--- config.mk ---
export PLATFORM = ihp-sg13g2
export DESIGN_NAME = bin2bcd_seq
export DESIGN_NICKNAME = d
export VERILOG_FILES = /design/src/rtl/bcd_pkg.sv /design/src/rtl/addthree.sv /design/src/rtl/bin2bcd_seq.sv
export SDC_FILE = /design/constraint.sdc
export NUM_CORES = 1
export LEC_CHECK = 0
export ABC_AREA = 1
export BUFFER_PORTS_ARGS = -buffer_cell sg13g2_buf_2
export CORE_MARGIN = 22
export CORE_UTILIZATION = 30
export DETAILED_ROUTE_END_ITERATION = 8
export GPL_TIMING_DRIVEN = 0
export PLACE_DENSITY = 0.54
export SYNTH_ARGS = -nofsm -noshare
export SYNTH_HDL_FRONTEND = slang
export SYNTH_SLANG_ARGS = --single-unit
--- constraint.sdc ---
create_clock -name clk -period 2.6 [get_ports clk]
set_input_delay 0.13 -clock clk [delete_from_list [all_inputs] [get_ports clk]]
set_output_delay 0.13 -clock clk [all_outputs]
set_load 0.05 [all_outputs]
--- src/rtl/bcd_pkg.sv ---
// Shared definitions for the BCD conversion path: digit width, converter
// state encoding and the digit-count helper used by elaboration checks.
package bcd_pkg;

    localparam int BCD_DIGIT_W = 4;

    typedef enum logic [0:0] {
        IDLE  = 1'b0,
        SHIFT = 1'b1
    } state_t;

    // Decimal digits needed to represent the largest unsigned WIDTH-bit value.
    function automatic int min_digits(input int width);
        longint unsigned max_val;
        int              d;
        max_val = (64'd1 << width) - 64'd1;
        d = 0;
        for (int i = 0; i < 20; i++) begin
            if (max_val != 64'd0) begin
                max_val = max_val / 64'd10;
                d = d + 1;
            end
        end
        return (d == 0) ? 1 : d;
    endfunction

endpackage

--- src/rtl/addthree.sv ---
// Double-dabble correction cell: a BCD digit of 5..9 gets +3 before the shift.
// Digit values 10..15 are not legal BCD and collapse to 0.
module addthree (
    input  logic [3:0] din,
    output logic [3:0] dout
);

    always_comb begin
        dout = 4'd0;
        case (din)
            4'd0, 4'd1, 4'd2, 4'd3, 4'd4: dout = din;
            4'd5, 4'd6, 4'd7, 4'd8, 4'd9: dout = din + 4'd3;
            default:                      dout = 4'd0;
        endcase
    end

endmodule

--- src/rtl/bin2bcd_seq.sv ---
// Sequential binary-to-BCD converter (shift-and-add-3), one input bit per clock,
// with a start/busy/done handshake and a result register holding the last value.
module bin2bcd_seq
    import bcd_pkg::*;
#(
    parameter int WIDTH  = 16,
    parameter int DIGITS = 5
) (
    input  logic                          clk,
    input  logic                          rst_n,
    input  logic                          start,
    input  logic [WIDTH-1:0]              bin,
    output logic                          busy,
    output logic                          done,
    output logic [BCD_DIGIT_W*DIGITS-1:0] bcd
);

    localparam int ACC_W = BCD_DIGIT_W * DIGITS;
    localparam int CNT_W = $clog2(WIDTH + 1);
    localparam logic [CNT_W-1:0] CNT_INIT = CNT_W'(WIDTH);
    localparam logic [CNT_W-1:0] CNT_ONE  = CNT_W'(1);

    if (WIDTH < 4 || WIDTH > 32) begin : g_bad_width
        $error("bin2bcd_seq: WIDTH must be in 4..32");
    end
    if (DIGITS < min_digits(WIDTH)) begin : g_bad_digits
        $error("bin2bcd_seq: DIGITS too small for WIDTH");
    end

    state_t           state_reg,  state_next;
    logic [WIDTH-1:0] bin_sr_reg, bin_sr_next;
    logic [ACC_W-1:0] acc_reg,    acc_next;
    logic [CNT_W-1:0] cnt_reg,    cnt_next;
    logic [ACC_W-1:0] bcd_reg,    bcd_next;
    logic             done_reg,   done_next;

    logic [ACC_W-1:0] acc_corr;
    logic [ACC_W-1:0] acc_shift;

    // One correction cell per digit, applied to the accumulator before each shift.
    for (genvar gi = 0; gi < DIGITS; gi++) begin : g_add3
        addthree u_addthree (
            .din  (acc_reg [gi*BCD_DIGIT_W +: BCD_DIGIT_W]),
            .dout (acc_corr[gi*BCD_DIGIT_W +: BCD_DIGIT_W])
        );
    end

    assign acc_shift = {acc_corr[ACC_W-2:0], bin_sr_reg[WIDTH-1]};

    always_ff @(posedge clk or negedge rst_n) begin
        if (!rst_n) begin
            state_reg  <= IDLE;
            bin_sr_reg <= '0;
            acc_reg    <= '0;
            cnt_reg    <= '0;
            bcd_reg    <= '0;
            done_reg   <= 1'b0;
        end else begin
            state_reg  <= state_next;
            bin_sr_reg <= bin_sr_next;
            acc_reg    <= acc_next;
            cnt_reg    <= cnt_next;
            bcd_reg    <= bcd_next;
            done_reg   <= done_next;
        end
    end

    always_comb begin
        state_next  = state_reg;
        bin_sr_next = bin_sr_reg;
        acc_next    = acc_reg;
        cnt_next    = cnt_reg;
        bcd_next    = bcd_reg;
        done_next   = 1'b0;

        case (state_reg)
            IDLE: begin
                if (start) begin
                    bin_sr_next = bin;
                    acc_next    = '0;
                    cnt_next    = CNT_INIT;
                    state_next  = SHIFT;
                end
            end
            SHIFT: begin
                acc_next    = acc_shift;
                bin_sr_next = {bin_sr_reg[WIDTH-2:0], 1'b0};
                cnt_next    = cnt_reg - CNT_ONE;
                // Final shift: publish the uncorrected post-shift accumulator.
                if (cnt_reg == CNT_ONE) begin
                    bcd_next   = acc_shift;
                    done_next  = 1'b1;
                    state_next = IDLE;
                end
            end
            default: begin
                state_next = IDLE;
            end
        endcase
    end

    assign busy = (state_reg == SHIFT);
    assign done = done_reg;
    assign bcd  = bcd_reg;

endmodule
==> results.sh, run 1 <==
export IMPL_critical_path_arrival_ns=1.66
export IMPL_global_route_overflow_total=0
export IMPL_critPathCaptureType="flop"
export IMPL_tap_cells=0
export IMPL_syn_to_final_growth_pct=21.9
export IMPL_start_util=0.305
export IMPL_dpl_cell_count=419
export IMPL_largest_net_degree_at_the_start_of_global_routing=17
export IMPL_timing_setup_tns_ns=0
export IMPL_die_area_sq_um=31700
export IMPL_vias_in_the_first_global_route=2685
export IMPL_route_detailed_vias_per_inst=5.62
export IMPL_insertion_delay_ns=0.33
export IMPL_intPower_mw=2.57
export IMPL_fanout_violations=1
export IMPL_final_min_period_over_clock_period=0.565
export IMPL_drtAntennaViolNets=0
export IMPL_netlist_top_cell_by_area="dfrbpq_1"
export IMPL_power_share_clock=0.206
export IMPL_place_gp_congestion=0.507
export IMPL_p_leak_nw=726
export IMPL_power_net_switching_mw=0.983
export IMPL_grt_setup_unrepaired="no"
export IMPL_register_area_sq_um=3090
export IMPL_ys_warn_count=1
export IMPL_multiInputGateArea_sq_um=1890
export IMPL_worst_slew_pin_transition_ns=0.257
export IMPL_dpl_hpwl_microns=8020
export IMPL_setup_violations_final=0
export IMPL_criticalPathCategory="flop to flop"
export IMPL_clock_sink_total=63
export IMPL_wire_length_of_the_first_global_routing_pass_microns=16900
export IMPL_insertedDiodeCount=0
export IMPL_required_ns=2.79
export IMPL_via_count=2546
export IMPL_antenna_found_initial=0
export IMPL_cts_root_buffer_cell="buf_4"
export IMPL_port_buffers=40
export IMPL_layout_drive_gt1_share=0.155
export IMPL_first_iter_violations=33
export IMPL_setup_worst_path_start_class="flop"
export IMPL_avgSynthCellArea_sq_um=15.1
export IMPL_synth_seq_area_share=0.573
export IMPL_hold_viol=0
export IMPL_design_core_area_sq_um=17700
export IMPL_cp_startpoint="busy"
export IMPL_io_pin_count=41
export IMPL_power_per_cell_area_nw_per_um2=541
export IMPL_count_of_placed_standard_cells_in_the_final_layout_fillers_left_out=453
export IMPL_power_sequential_fraction=0.532
export IMPL_clkSlewWorstSetupHoldPaths_ns=0.03
export IMPL_synth_common_cells="134 x nand2_1, 63 x dfrbpq_1, 46 x o21ai_1"
export IMPL_vdd_ir_drop_worst_v=0.00411
export IMPL_clock_fmax_ghz=0.681
export IMPL_synth_cells=357
export IMPL_ys_flop_type="dfrbpq_1"
export IMPL_synthesis_nets=376
export IMPL_rrSetupSlack_ns=1.13
export IMPL_yosys_cell_count_top_type="nand2_1"
export IMPL_outcome="finished, violations left"
export IMPL_maxSlewHeadroom=0.898
export IMPL_track_usage=0.0486
export IMPL_power_combinational_fraction=0.262
export IMPL_post_synth_instance_area_sq_um=5390
export IMPL_synth_seq_cells=63
export IMPL_metal3WireLength_microns=5270
export IMPL_route_detailed_drc=0
export IMPL_timing_hold_worst_class="input port to flop"
export IMPL_synth_area_leaders="dfrbpq_1 57%, nand2_1 18%, o21ai_1 7.7%"
export IMPL_tritoncts="built"
export IMPL_switching_share=0.277
export IMPL_r2r_start="busy"
export IMPL_rows=35
export IMPL_fin_nets=473
export IMPL_failed_checks="max-fanout violations"
export IMPL_cts_path_max_buffers=2
export IMPL_metal2_length_microns=5160
export IMPL_die_w_microns=178
export IMPL_timing_max_cap_violations=0
export IMPL_post_route_min_period_ns=1.47
export IMPL_fp_dieH_microns=178
export IMPL_routed_wire_length_per_instance_microns=23.2
export IMPL_cp_max_fo=8
export IMPL_holdCritStartpoint="start"
export IMPL_h_tree_depth=4
export IMPL_ys_types=16
export IMPL_detail_route_first_pass_iterations=4
export IMPL_metal4_routed_wl_microns=82
export IMPL_total_wirelength_of_the_detailed_routed_design_microns=10500
export IMPL_layout_filler_cells=1140
export IMPL_cts_repair_resize_count=0
export IMPL_cts_buffers_inserted=17
export IMPL_clock_skew_final_ns=0.00192
export IMPL_timing_final_max_slew_violations=0
export IMPL_synth_top_cell_area_share=0.573
power groups by stage:
| stage | Clock (mW) | Combinational (mW) | Sequential [mW] |
|---|---|---|---|
| final | 0.732 | 0.930 | 1.89 |
| after floorplan | 0 | 0.506 | 2.04 |
| after global placement | 0 | 0.880 | 1.90 |
| after CTS | 0.748 | 0.941 | 1.90 |
| after detailed placement | 0 | 0.922 | 1.91 |
| after global routing | 0.790 | 1.04 | 1.92 |
cells by family (layout without fill, tap and decap cells):
family,Yosys count,in the layout,share of synthesized area
flip-flops,63,63,0.573
AND/OR/NAND/NOR,189,189,0.270
buffers and inverters,57,153,0.0761
AO/OA/AOI/OAI,48,48,0.0809
critical path: stages (launching register included):
cell      delay (ns)
dfrbpq_1        0.22
buf_8           0.10
nand2_2         0.05
nor2_1          0.06
nor2b_2         0.14
buf_8           0.09
buf_1           0.22
buf_8           0.14
buf_1           0.18
nand2_1         0.10
o21ai_1         0.05
cells in the final DEF (no fill, tap or decap):
master / netlist / final
buf_2: 4 / 44
dfrbpq_1: 63 / 63
o21ai_1: 46 / 46
buf_4: 0 / 1
a21oi_1: 2 / 2
buf_8: 4 / 20
nor3_1: 1 / 1
nand2_1: 134 / 134
inv_2: 2 / 2
nor2_2: 1 / 1
nor2_1: 14 / 14
nor2b_2: 1 / 1
inv_1: 42 / 43
dlygate4sd3_1: 0 / 16
nand2_2: 1 / 1
nand3_1: 31 / 31
buf_1: 5 / 27
nand2b_1: 6 / 6
metal layers:
layer	GRT usage	vias up	part of all wire
Metal5	0	-	0
Metal4	0	0	0.0078
Metal3	0.0880	27	0.50
Metal2	0.109	1157	0.49
Metal1	-	1362	-
cell type report:
type,instances,share of cell area
Buffer,13,0.0254
Clock buffer,17,0.0597
Clock inverter,1,0.000829
Inverter,44,0.0370
Multi-Input combinational cell,237,0.288
Sequential cell,63,0.470
Timing Repair Buffer,78,0.119
path summary, 6_finish.rpt:
| check | endpoint | cells after the start |
|---|---|---|
| max | bcd[16] | 10 |
| min | bin_sr_reg[9] | 4 |
| max reg2reg | bcd[16] | 10 |
| min reg2reg | bcd[1] | 2 |
| max in group asynchronous | bcd[0] | 4 |
| min in group asynchronous | bin_sr_reg[7] | 2 |
what timing repair did:
action,4_1_cts,5_1_grt
endpoints found under the hold margin,16,0
hold buffers,16,0
setup buffers,0,0
metrics by stage:
| stage | cell area (sq um) | total power, mW | hold WS [ns] | setup WS, ns | util |
|---|---|---|---|---|---|
| 6_report | 6570 | 3.55 | 0.0669 | 1.13 | 0.372 |
| 5_1_grt | 6570 | 3.75 | 0.0479 | 0.980 | 0.372 |
| 2_1_floorplan | 5390 | 2.55 | 0.227 | 1.55 | - |
| 3_3_place_gp | 5750 | 2.78 | 0.283 | 1.40 | 0.326 |
| 4_1_cts | 6570 | 3.58 | 0.0538 | 1.09 | 0.372 |
| 3_5_place_dp | 5910 | 2.83 | 0.285 | 1.11 | 0.335 |
Power figures use the tool's default switching activity.
==> run 2, diff against run 1 <==
clock period = 1.36 ns   (was 2.6 ns; I/O delays follow)
==> run 2 against run 1 <==
  * Worst setup slack worse by 1.0 ns
  * Wire length increased by 0.30%
  * Core utilization up 0.25 points
  * Worst hold slack worse by 0.021 ns
  * Combinational power increased by 95%
  * Largest power group unchanged
  * The run still ends with max-fanout violations unresolved
  * First-iteration DRC count grew 9.1%
  * Critical endpoint unchanged
  * Global-route usage is essentially flat
  * Register-to-register slack got worse by 1.0 ns
==> results.sh, run 2 (synthesis results as in run 1) <==
export IMPL_failed_checks="max-fanout violations"
export IMPL_rows=35
export IMPL_largest_net_degree_at_the_start_of_global_routing=17
export IMPL_post_route_min_period_ns=1.24
export IMPL_routed_wire_length_per_instance_microns=23.2
export IMPL_syn_to_final_growth_pct=22.7
export IMPL_via_count=2564
export IMPL_fin_nets=475
export IMPL_dpl_cell_count=419
export IMPL_tritoncts="built"
export IMPL_power_per_cell_area_nw_per_um2=1030
export IMPL_final_min_period_over_clock_period=0.908
export IMPL_criticalPathCategory="flop to flop"
export IMPL_place_gp_congestion=0.507
export IMPL_detail_route_first_pass_iterations=4
export IMPL_setup_worst_path_start_class="flop"
export IMPL_holdCritStartpoint="start"
export IMPL_wire_length_of_the_first_global_routing_pass_microns=16900
export IMPL_global_route_overflow_total=0
export IMPL_clock_fmax_ghz=0.810
export IMPL_fanout_violations=1
export IMPL_total_wirelength_of_the_detailed_routed_design_microns=10500
export IMPL_maxSlewHeadroom=0.900
export IMPL_cts_buffers_inserted=17
export IMPL_die_w_microns=178
export IMPL_hold_viol=0
export IMPL_io_pin_count=41
export IMPL_clkSlewWorstSetupHoldPaths_ns=0.03
export IMPL_mostFrequentLayoutCell="nand2_1"
export IMPL_vdd_ir_drop_worst_v=0.00789
export IMPL_port_buffers=40
export IMPL_layout_filler_cells=1139
export IMPL_required_ns=1.56
export IMPL_critPathCaptureType="flop"
export IMPL_start_util=0.305
export IMPL_design_core_area_sq_um=17700
export IMPL_cp_startpoint="busy"
export IMPL_insertion_delay_ns=0.33
export IMPL_insertedDiodeCount=0
export IMPL_clock_skew_final_ns=0.00142
export IMPL_first_iter_violations=36
export IMPL_vias_in_the_first_global_route=2691
export IMPL_setup_violations_final=0
export IMPL_timing_hold_worst_class="input port to flop"
export IMPL_fp_dieH_microns=178
export IMPL_most_common_layout_cells="134 x nand2_1, 63 x dfrbpq_1, 46 x buf_2, 46 x o21ai_1, 43 x inv_1"
export IMPL_finalInstanceArea_sq_um=6610
export IMPL_tap_cells=0
export IMPL_dpl_hpwl_microns=8020
export IMPL_layout_drive_gt1_share=0.160
export IMPL_antenna_found_initial=0
export IMPL_h_tree_depth=4
export IMPL_p_leak_nw=724
export IMPL_timing_max_cap_violations=0
export IMPL_track_usage=0.0487
export IMPL_worst_slew_pin_transition_ns=0.249
export IMPL_cts_path_max_buffers=2
export IMPL_die_area_sq_um=31700
export IMPL_dp_area_sq_um=5910
export IMPL_timing_final_max_slew_violations=0
export IMPL_r2r_start="busy"
export IMPL_route_detailed_vias_per_inst=5.64
export IMPL_cts_root_buffer_cell="buf_4"
export IMPL_cp_max_fo=8
export IMPL_count_of_placed_standard_cells_in_the_final_layout_fillers_left_out=455
export IMPL_critical_path_arrival_ns=1.43
export IMPL_drtAntennaViolNets=0
export IMPL_clock_sink_total=63
export IMPL_outcome="finished, violations left"
export IMPL_route_detailed_drc=0
[run 2: cell types whose count changed in the layout (fill, tap and decap cells not counted), sizes merged]
cell and change:
dlygate4sd3 +2
[run 2: power by group]
part           switching (mW)  internal [mW]  total [mW]
Combinational            1.15          0.660        1.81
Clock                   0.513          0.886        1.40
Sequential              0.217           3.40        3.62
[run 2: worst max-delay path, cell delays in order, from the launching register on]
cell	delay, ns
dfrbpq_1	0.21
buf_8	0.10
nand2_2	0.05
nor2_1	0.06
nor2b_2	0.14
buf_8	0.09
buf_4	0.12
buf_8	0.09
buf_2	0.13
nand2_1	0.08
o21ai_1	0.04
[run 2: final timing paths]
check	to	slack, ns	depth (start not counted)
worst max-delay path	bcd[16]	0.12	10
worst min-delay path	bin_sr_reg[0]	0.05	3
worst max register to register	bcd[16]	0.12	10
worst min register to register	bcd[1]	0.29	2
max in group asynchronous	bcd[0]	0.75	4
min in group asynchronous	bin_sr_reg[7]	0.06	2
[run 2: metal layers]
| layer | GRT usage | wire (microns) |
|---|---|---|
| Metal3 | 0.0880 | 5280 |
| Metal4 | 0 | 139 |
| Metal2 | 0.109 | 5110 |
| Metal5 | 0 | 11 |
[run 2: repair_timing]
item / in CTS / in global routing
endpoints found under the setup margin: 14 / 9
pin swaps: 0 / 0
hold buffers: 18 / 0
gates resized for setup: 2 / 2
hold endpoints to repair: 16 / 0
setup buffers: 0 / 0
[run 2: layout make-up]
cell class                      instances  area [sq um]  share of cell area
Sequential cell                        63          3090               0.467
Multi-Input combinational cell        237          1890               0.286
Timing Repair Buffer                   80           827               0.125
Clock buffer                           17           392              0.0593
Inverter                               44           243              0.0368
Buffer                                 13           167              0.0253
Clock inverter                          1          5.44            0.000823
[run 2: metrics by stage]
stage	total power, mW	hold slack [ns]	TNS, ns	worst slack, ns	util
finish	6.83	0.0454	0	0.125	0.374
global route	7.21	0.0286	-0.00278	-0.00278	0.374
CTS	6.88	0.0331	0	0.0158	0.374
detailed placement	5.41	0.255	-0.970	-0.128	0.335
global placement	5.32	0.257	0	0.218	0.326
floorplan	4.87	0.165	0	0.309	-
==> run 3, diff against run 2 <==
PLACE_DENSITY = 0.53   (was 0.54)
SYNTH_HIERARCHICAL = 1   (was unset)
==> run 3 against run 2 <==
  * The flow still finishes with violations (max-fanout violations)
  * Clock power about the same
  * Critical endpoint is now bin_sr_reg[3]
  * Global-route usage down 0.29 points
  * Clock skew up 0.0032 ns
  * Via count is 1.5% lower
  * Die area up 2.9%
  * Largest cell class unchanged
  * Synthesized cell count grew 0.28%
  * Combinational power rose by 20%
  * Total power rose by 8.4%
  * Flip-flop and latch count unchanged
  * Worst hold slack improved by 0.042 ns
==> results.sh, run 3 <==
export IMPL_hold_viol=0
export IMPL_via_count=2526
export IMPL_timing_max_cap_violations=0
export IMPL_critPathCaptureType="flop"
export IMPL_antenna_found_initial=0
export IMPL_yosys_cell_count_top_type="nand2_1"
export IMPL_fp_dieH_microns=181
export IMPL_post_synth_instance_area_sq_um=5590
export IMPL_critical_path_arrival_ns=1.39
export IMPL_synth_top_cell_area_share=0.552
export IMPL_drtAntennaViolNets=0
export IMPL_rrSetupSlack_ns=0.17
export IMPL_final_core_util=0.377
export IMPL_fin_nets=476
export IMPL_avgSynthCellArea_sq_um=15.6
export IMPL_dp_area_sq_um=6120
export IMPL_cts_buffers_inserted=17
export IMPL_setup_violations_final=0
export IMPL_syn_to_final_growth_pct=21.8
export IMPL_start_util=0.310
export IMPL_cp_max_fo=8
export IMPL_synth_seq_cells=63
export IMPL_insertedDiodeCount=0
export IMPL_cts_post_setup_buffers_inserted=0
export IMPL_required_ns=1.55
export IMPL_mostFrequentLayoutCell="nand2_1"
export IMPL_timing_setup_tns_ns=0
export IMPL_design_core_area_sq_um=18000
export IMPL_first_iter_violations=83
export IMPL_global_route_overflow_total=0
export IMPL_criticalPathCategory="flop to flop"
export IMPL_total_power_mw=7.40
export IMPL_synth_area_leaders="dfrbpq_1 55%, nand2_1 10%, o21ai_1 9.1%"
export IMPL_crit_end="bin_sr_reg[3]"
export IMPL_cp_startpoint="busy"
export IMPL_clock_sink_total=63
export IMPL_final_min_period_over_clock_period=0.879
export IMPL_timing_final_max_slew_violations=0
export IMPL_routed_wire_length_per_instance_microns=23.0
export IMPL_power_per_cell_area_nw_per_um2=1090
export IMPL_cts_root_buffer_cell="buf_4"
export IMPL_worstReg2RegEnd="bin_sr_reg[3]"
export IMPL_place_gp_congestion=0.519
export IMPL_finalInstanceArea_sq_um=6810
export IMPL_synth_common_cells="78 x nand2_1, 63 x dfrbpq_1, 56 x o21ai_1"
export IMPL_die_w_microns=181
export IMPL_total_wirelength_of_the_detailed_routed_design_microns=10500
export IMPL_ys_flop_type="dfrbpq_1"
export IMPL_r2r_start="busy"
export IMPL_setup_worst_path_start_class="flop"
export IMPL_ys_warn_count=8
export IMPL_clock_fmax_ghz=0.837
export IMPL_port_buffers=40
export IMPL_timing_hold_worst_class="input port to async pin"
export IMPL_ff2ff_path_depth=8
export IMPL_hold_worst_slack_ns=0.0873
export IMPL_synth_seq_area_share=0.552
export IMPL_largest_net_degree_at_the_start_of_global_routing=17
export IMPL_maxSlewHeadroom=0.900
export IMPL_outcome="finished, violations left"
export IMPL_grt_setup_unrepaired="no"
export IMPL_synth_cells=358
export IMPL_tritoncts="built"
export IMPL_clock_skew_final_ns=0.00466
export IMPL_most_common_layout_cells="78 x nand2_1, 63 x dfrbpq_1, 56 x o21ai_1, 44 x inv_1, 44 x buf_2"
export IMPL_vias_in_the_first_global_route=2727
export IMPL_netlist_top_cell_by_area="dfrbpq_1"
export IMPL_p_leak_nw=740
export IMPL_clkSlewWorstSetupHoldPaths_ns=0.03
export IMPL_rows=35
export IMPL_fanout_violations=1
export IMPL_wire_length_of_the_first_global_routing_pass_microns=16800
export IMPL_failed_checks="max-fanout violations"
export IMPL_dpl_hpwl_microns=8020
export IMPL_route_detailed_drc=0
export IMPL_h_tree_depth=4
export IMPL_worst_slew_pin_transition_ns=0.250
export IMPL_cts_path_max_buffers=2
export IMPL_detail_route_first_pass_iterations=4
export IMPL_post_route_min_period_ns=1.19
export IMPL_route_detailed_vias_per_inst=5.54
export IMPL_ys_types=20
export IMPL_layout_filler_cells=1152
export IMPL_synthesis_nets=377
export IMPL_track_usage=0.0458
export IMPL_die_area_sq_um=32600
export IMPL_io_pin_count=41
export IMPL_tap_cells=0
export IMPL_vdd_ir_drop_worst_v=0.00937
export IMPL_insertion_delay_ns=0.33
export IMPL_layout_drive_gt1_share=0.219
-- run 3: cell types whose count changed in the layout (fill, tap and decap cells not counted), moves of 4 or more --
cell,change
o21ai_1,+10
nor3_1,+6
inv_4,+16
nand2_1,-56
buf_4,+4
nor2_2,+5
nand2_2,+6
a22oi_1,+13
nor2_1,+7
nand3_1,-9
-- run 3: report_power, final --
part	internal [mW]	switching, mW	total (mW)
sequential	3.49	0.325	3.82
combinational	0.807	1.38	2.18
clock	0.885	0.511	1.40
total	5.19	2.21	7.40
-- run 3: repair_timing --
item	4_1_cts	5_1_grt
hold buffers	17	0
resized for setup	2	3
hold endpoints to repair	17	0
endpoints found under the setup margin	24	17
-- run 3: worst min-delay path by stage --
stage	endpoint	slack, ns	depth (start not counted)
floorplan	acc_reg[0]	0.17	0
global placement	bin_sr_reg[11]	0.25	3
detailed placement	bin_sr_reg[11]	0.26	3
CTS	done	0.11	2
global route	done	0.11	2
finish	done	0.09	2
-- run 3: logic make-up after synthesis --
logic type,after synthesis,synth area share
simple gates,152,0.219
buf+inv,72,0.107
compound gates,71,0.121
flops,63,0.552
-- run 3: final cells by class --
type | count | area, sq um | share of cell area
Clock buffer | 17 | 392 | 0.0576
Buffer | 12 | 183 | 0.0269
Clock inverter | 1 | 5.44 | 0.000800
Sequential cell | 63 | 3090 | 0.453
Timing Repair Buffer | 80 | 820 | 0.120
Inverter | 60 | 415 | 0.0610
Multi-Input combinational cell | 223 | 1910 | 0.280
-- run 3: metal layers --
metal   vias up  wire, microns  share of wire  track usage
Metal5        -              0              0            0
Metal4        0            107          0.010            0
Metal1     1392              -              -            -
Metal3       24           4960           0.47       0.0812
Metal2     1110           5450           0.52        0.104
-- run 3: metrics by stage --
stage | setup WS [ns] | instances
2_1_floorplan | 0.402 | 358
3_3_place_gp | 0.223 | 398
3_5_place_dp | -0.107 | 421
4_1_cts | 0.0291 | 456
5_1_grt | 0.0403 | 456
6_report | 0.165 | 456
-- run 3: critical path, cell delays in order (launching register included) --
cell      delay (ns)
dfrbpq_1        0.21
buf_8           0.09
buf_1           0.15
nor2_2          0.11
buf_4           0.16
inv_4           0.05
buf_8           0.08
buf_2           0.12
o21ai_1         0.10
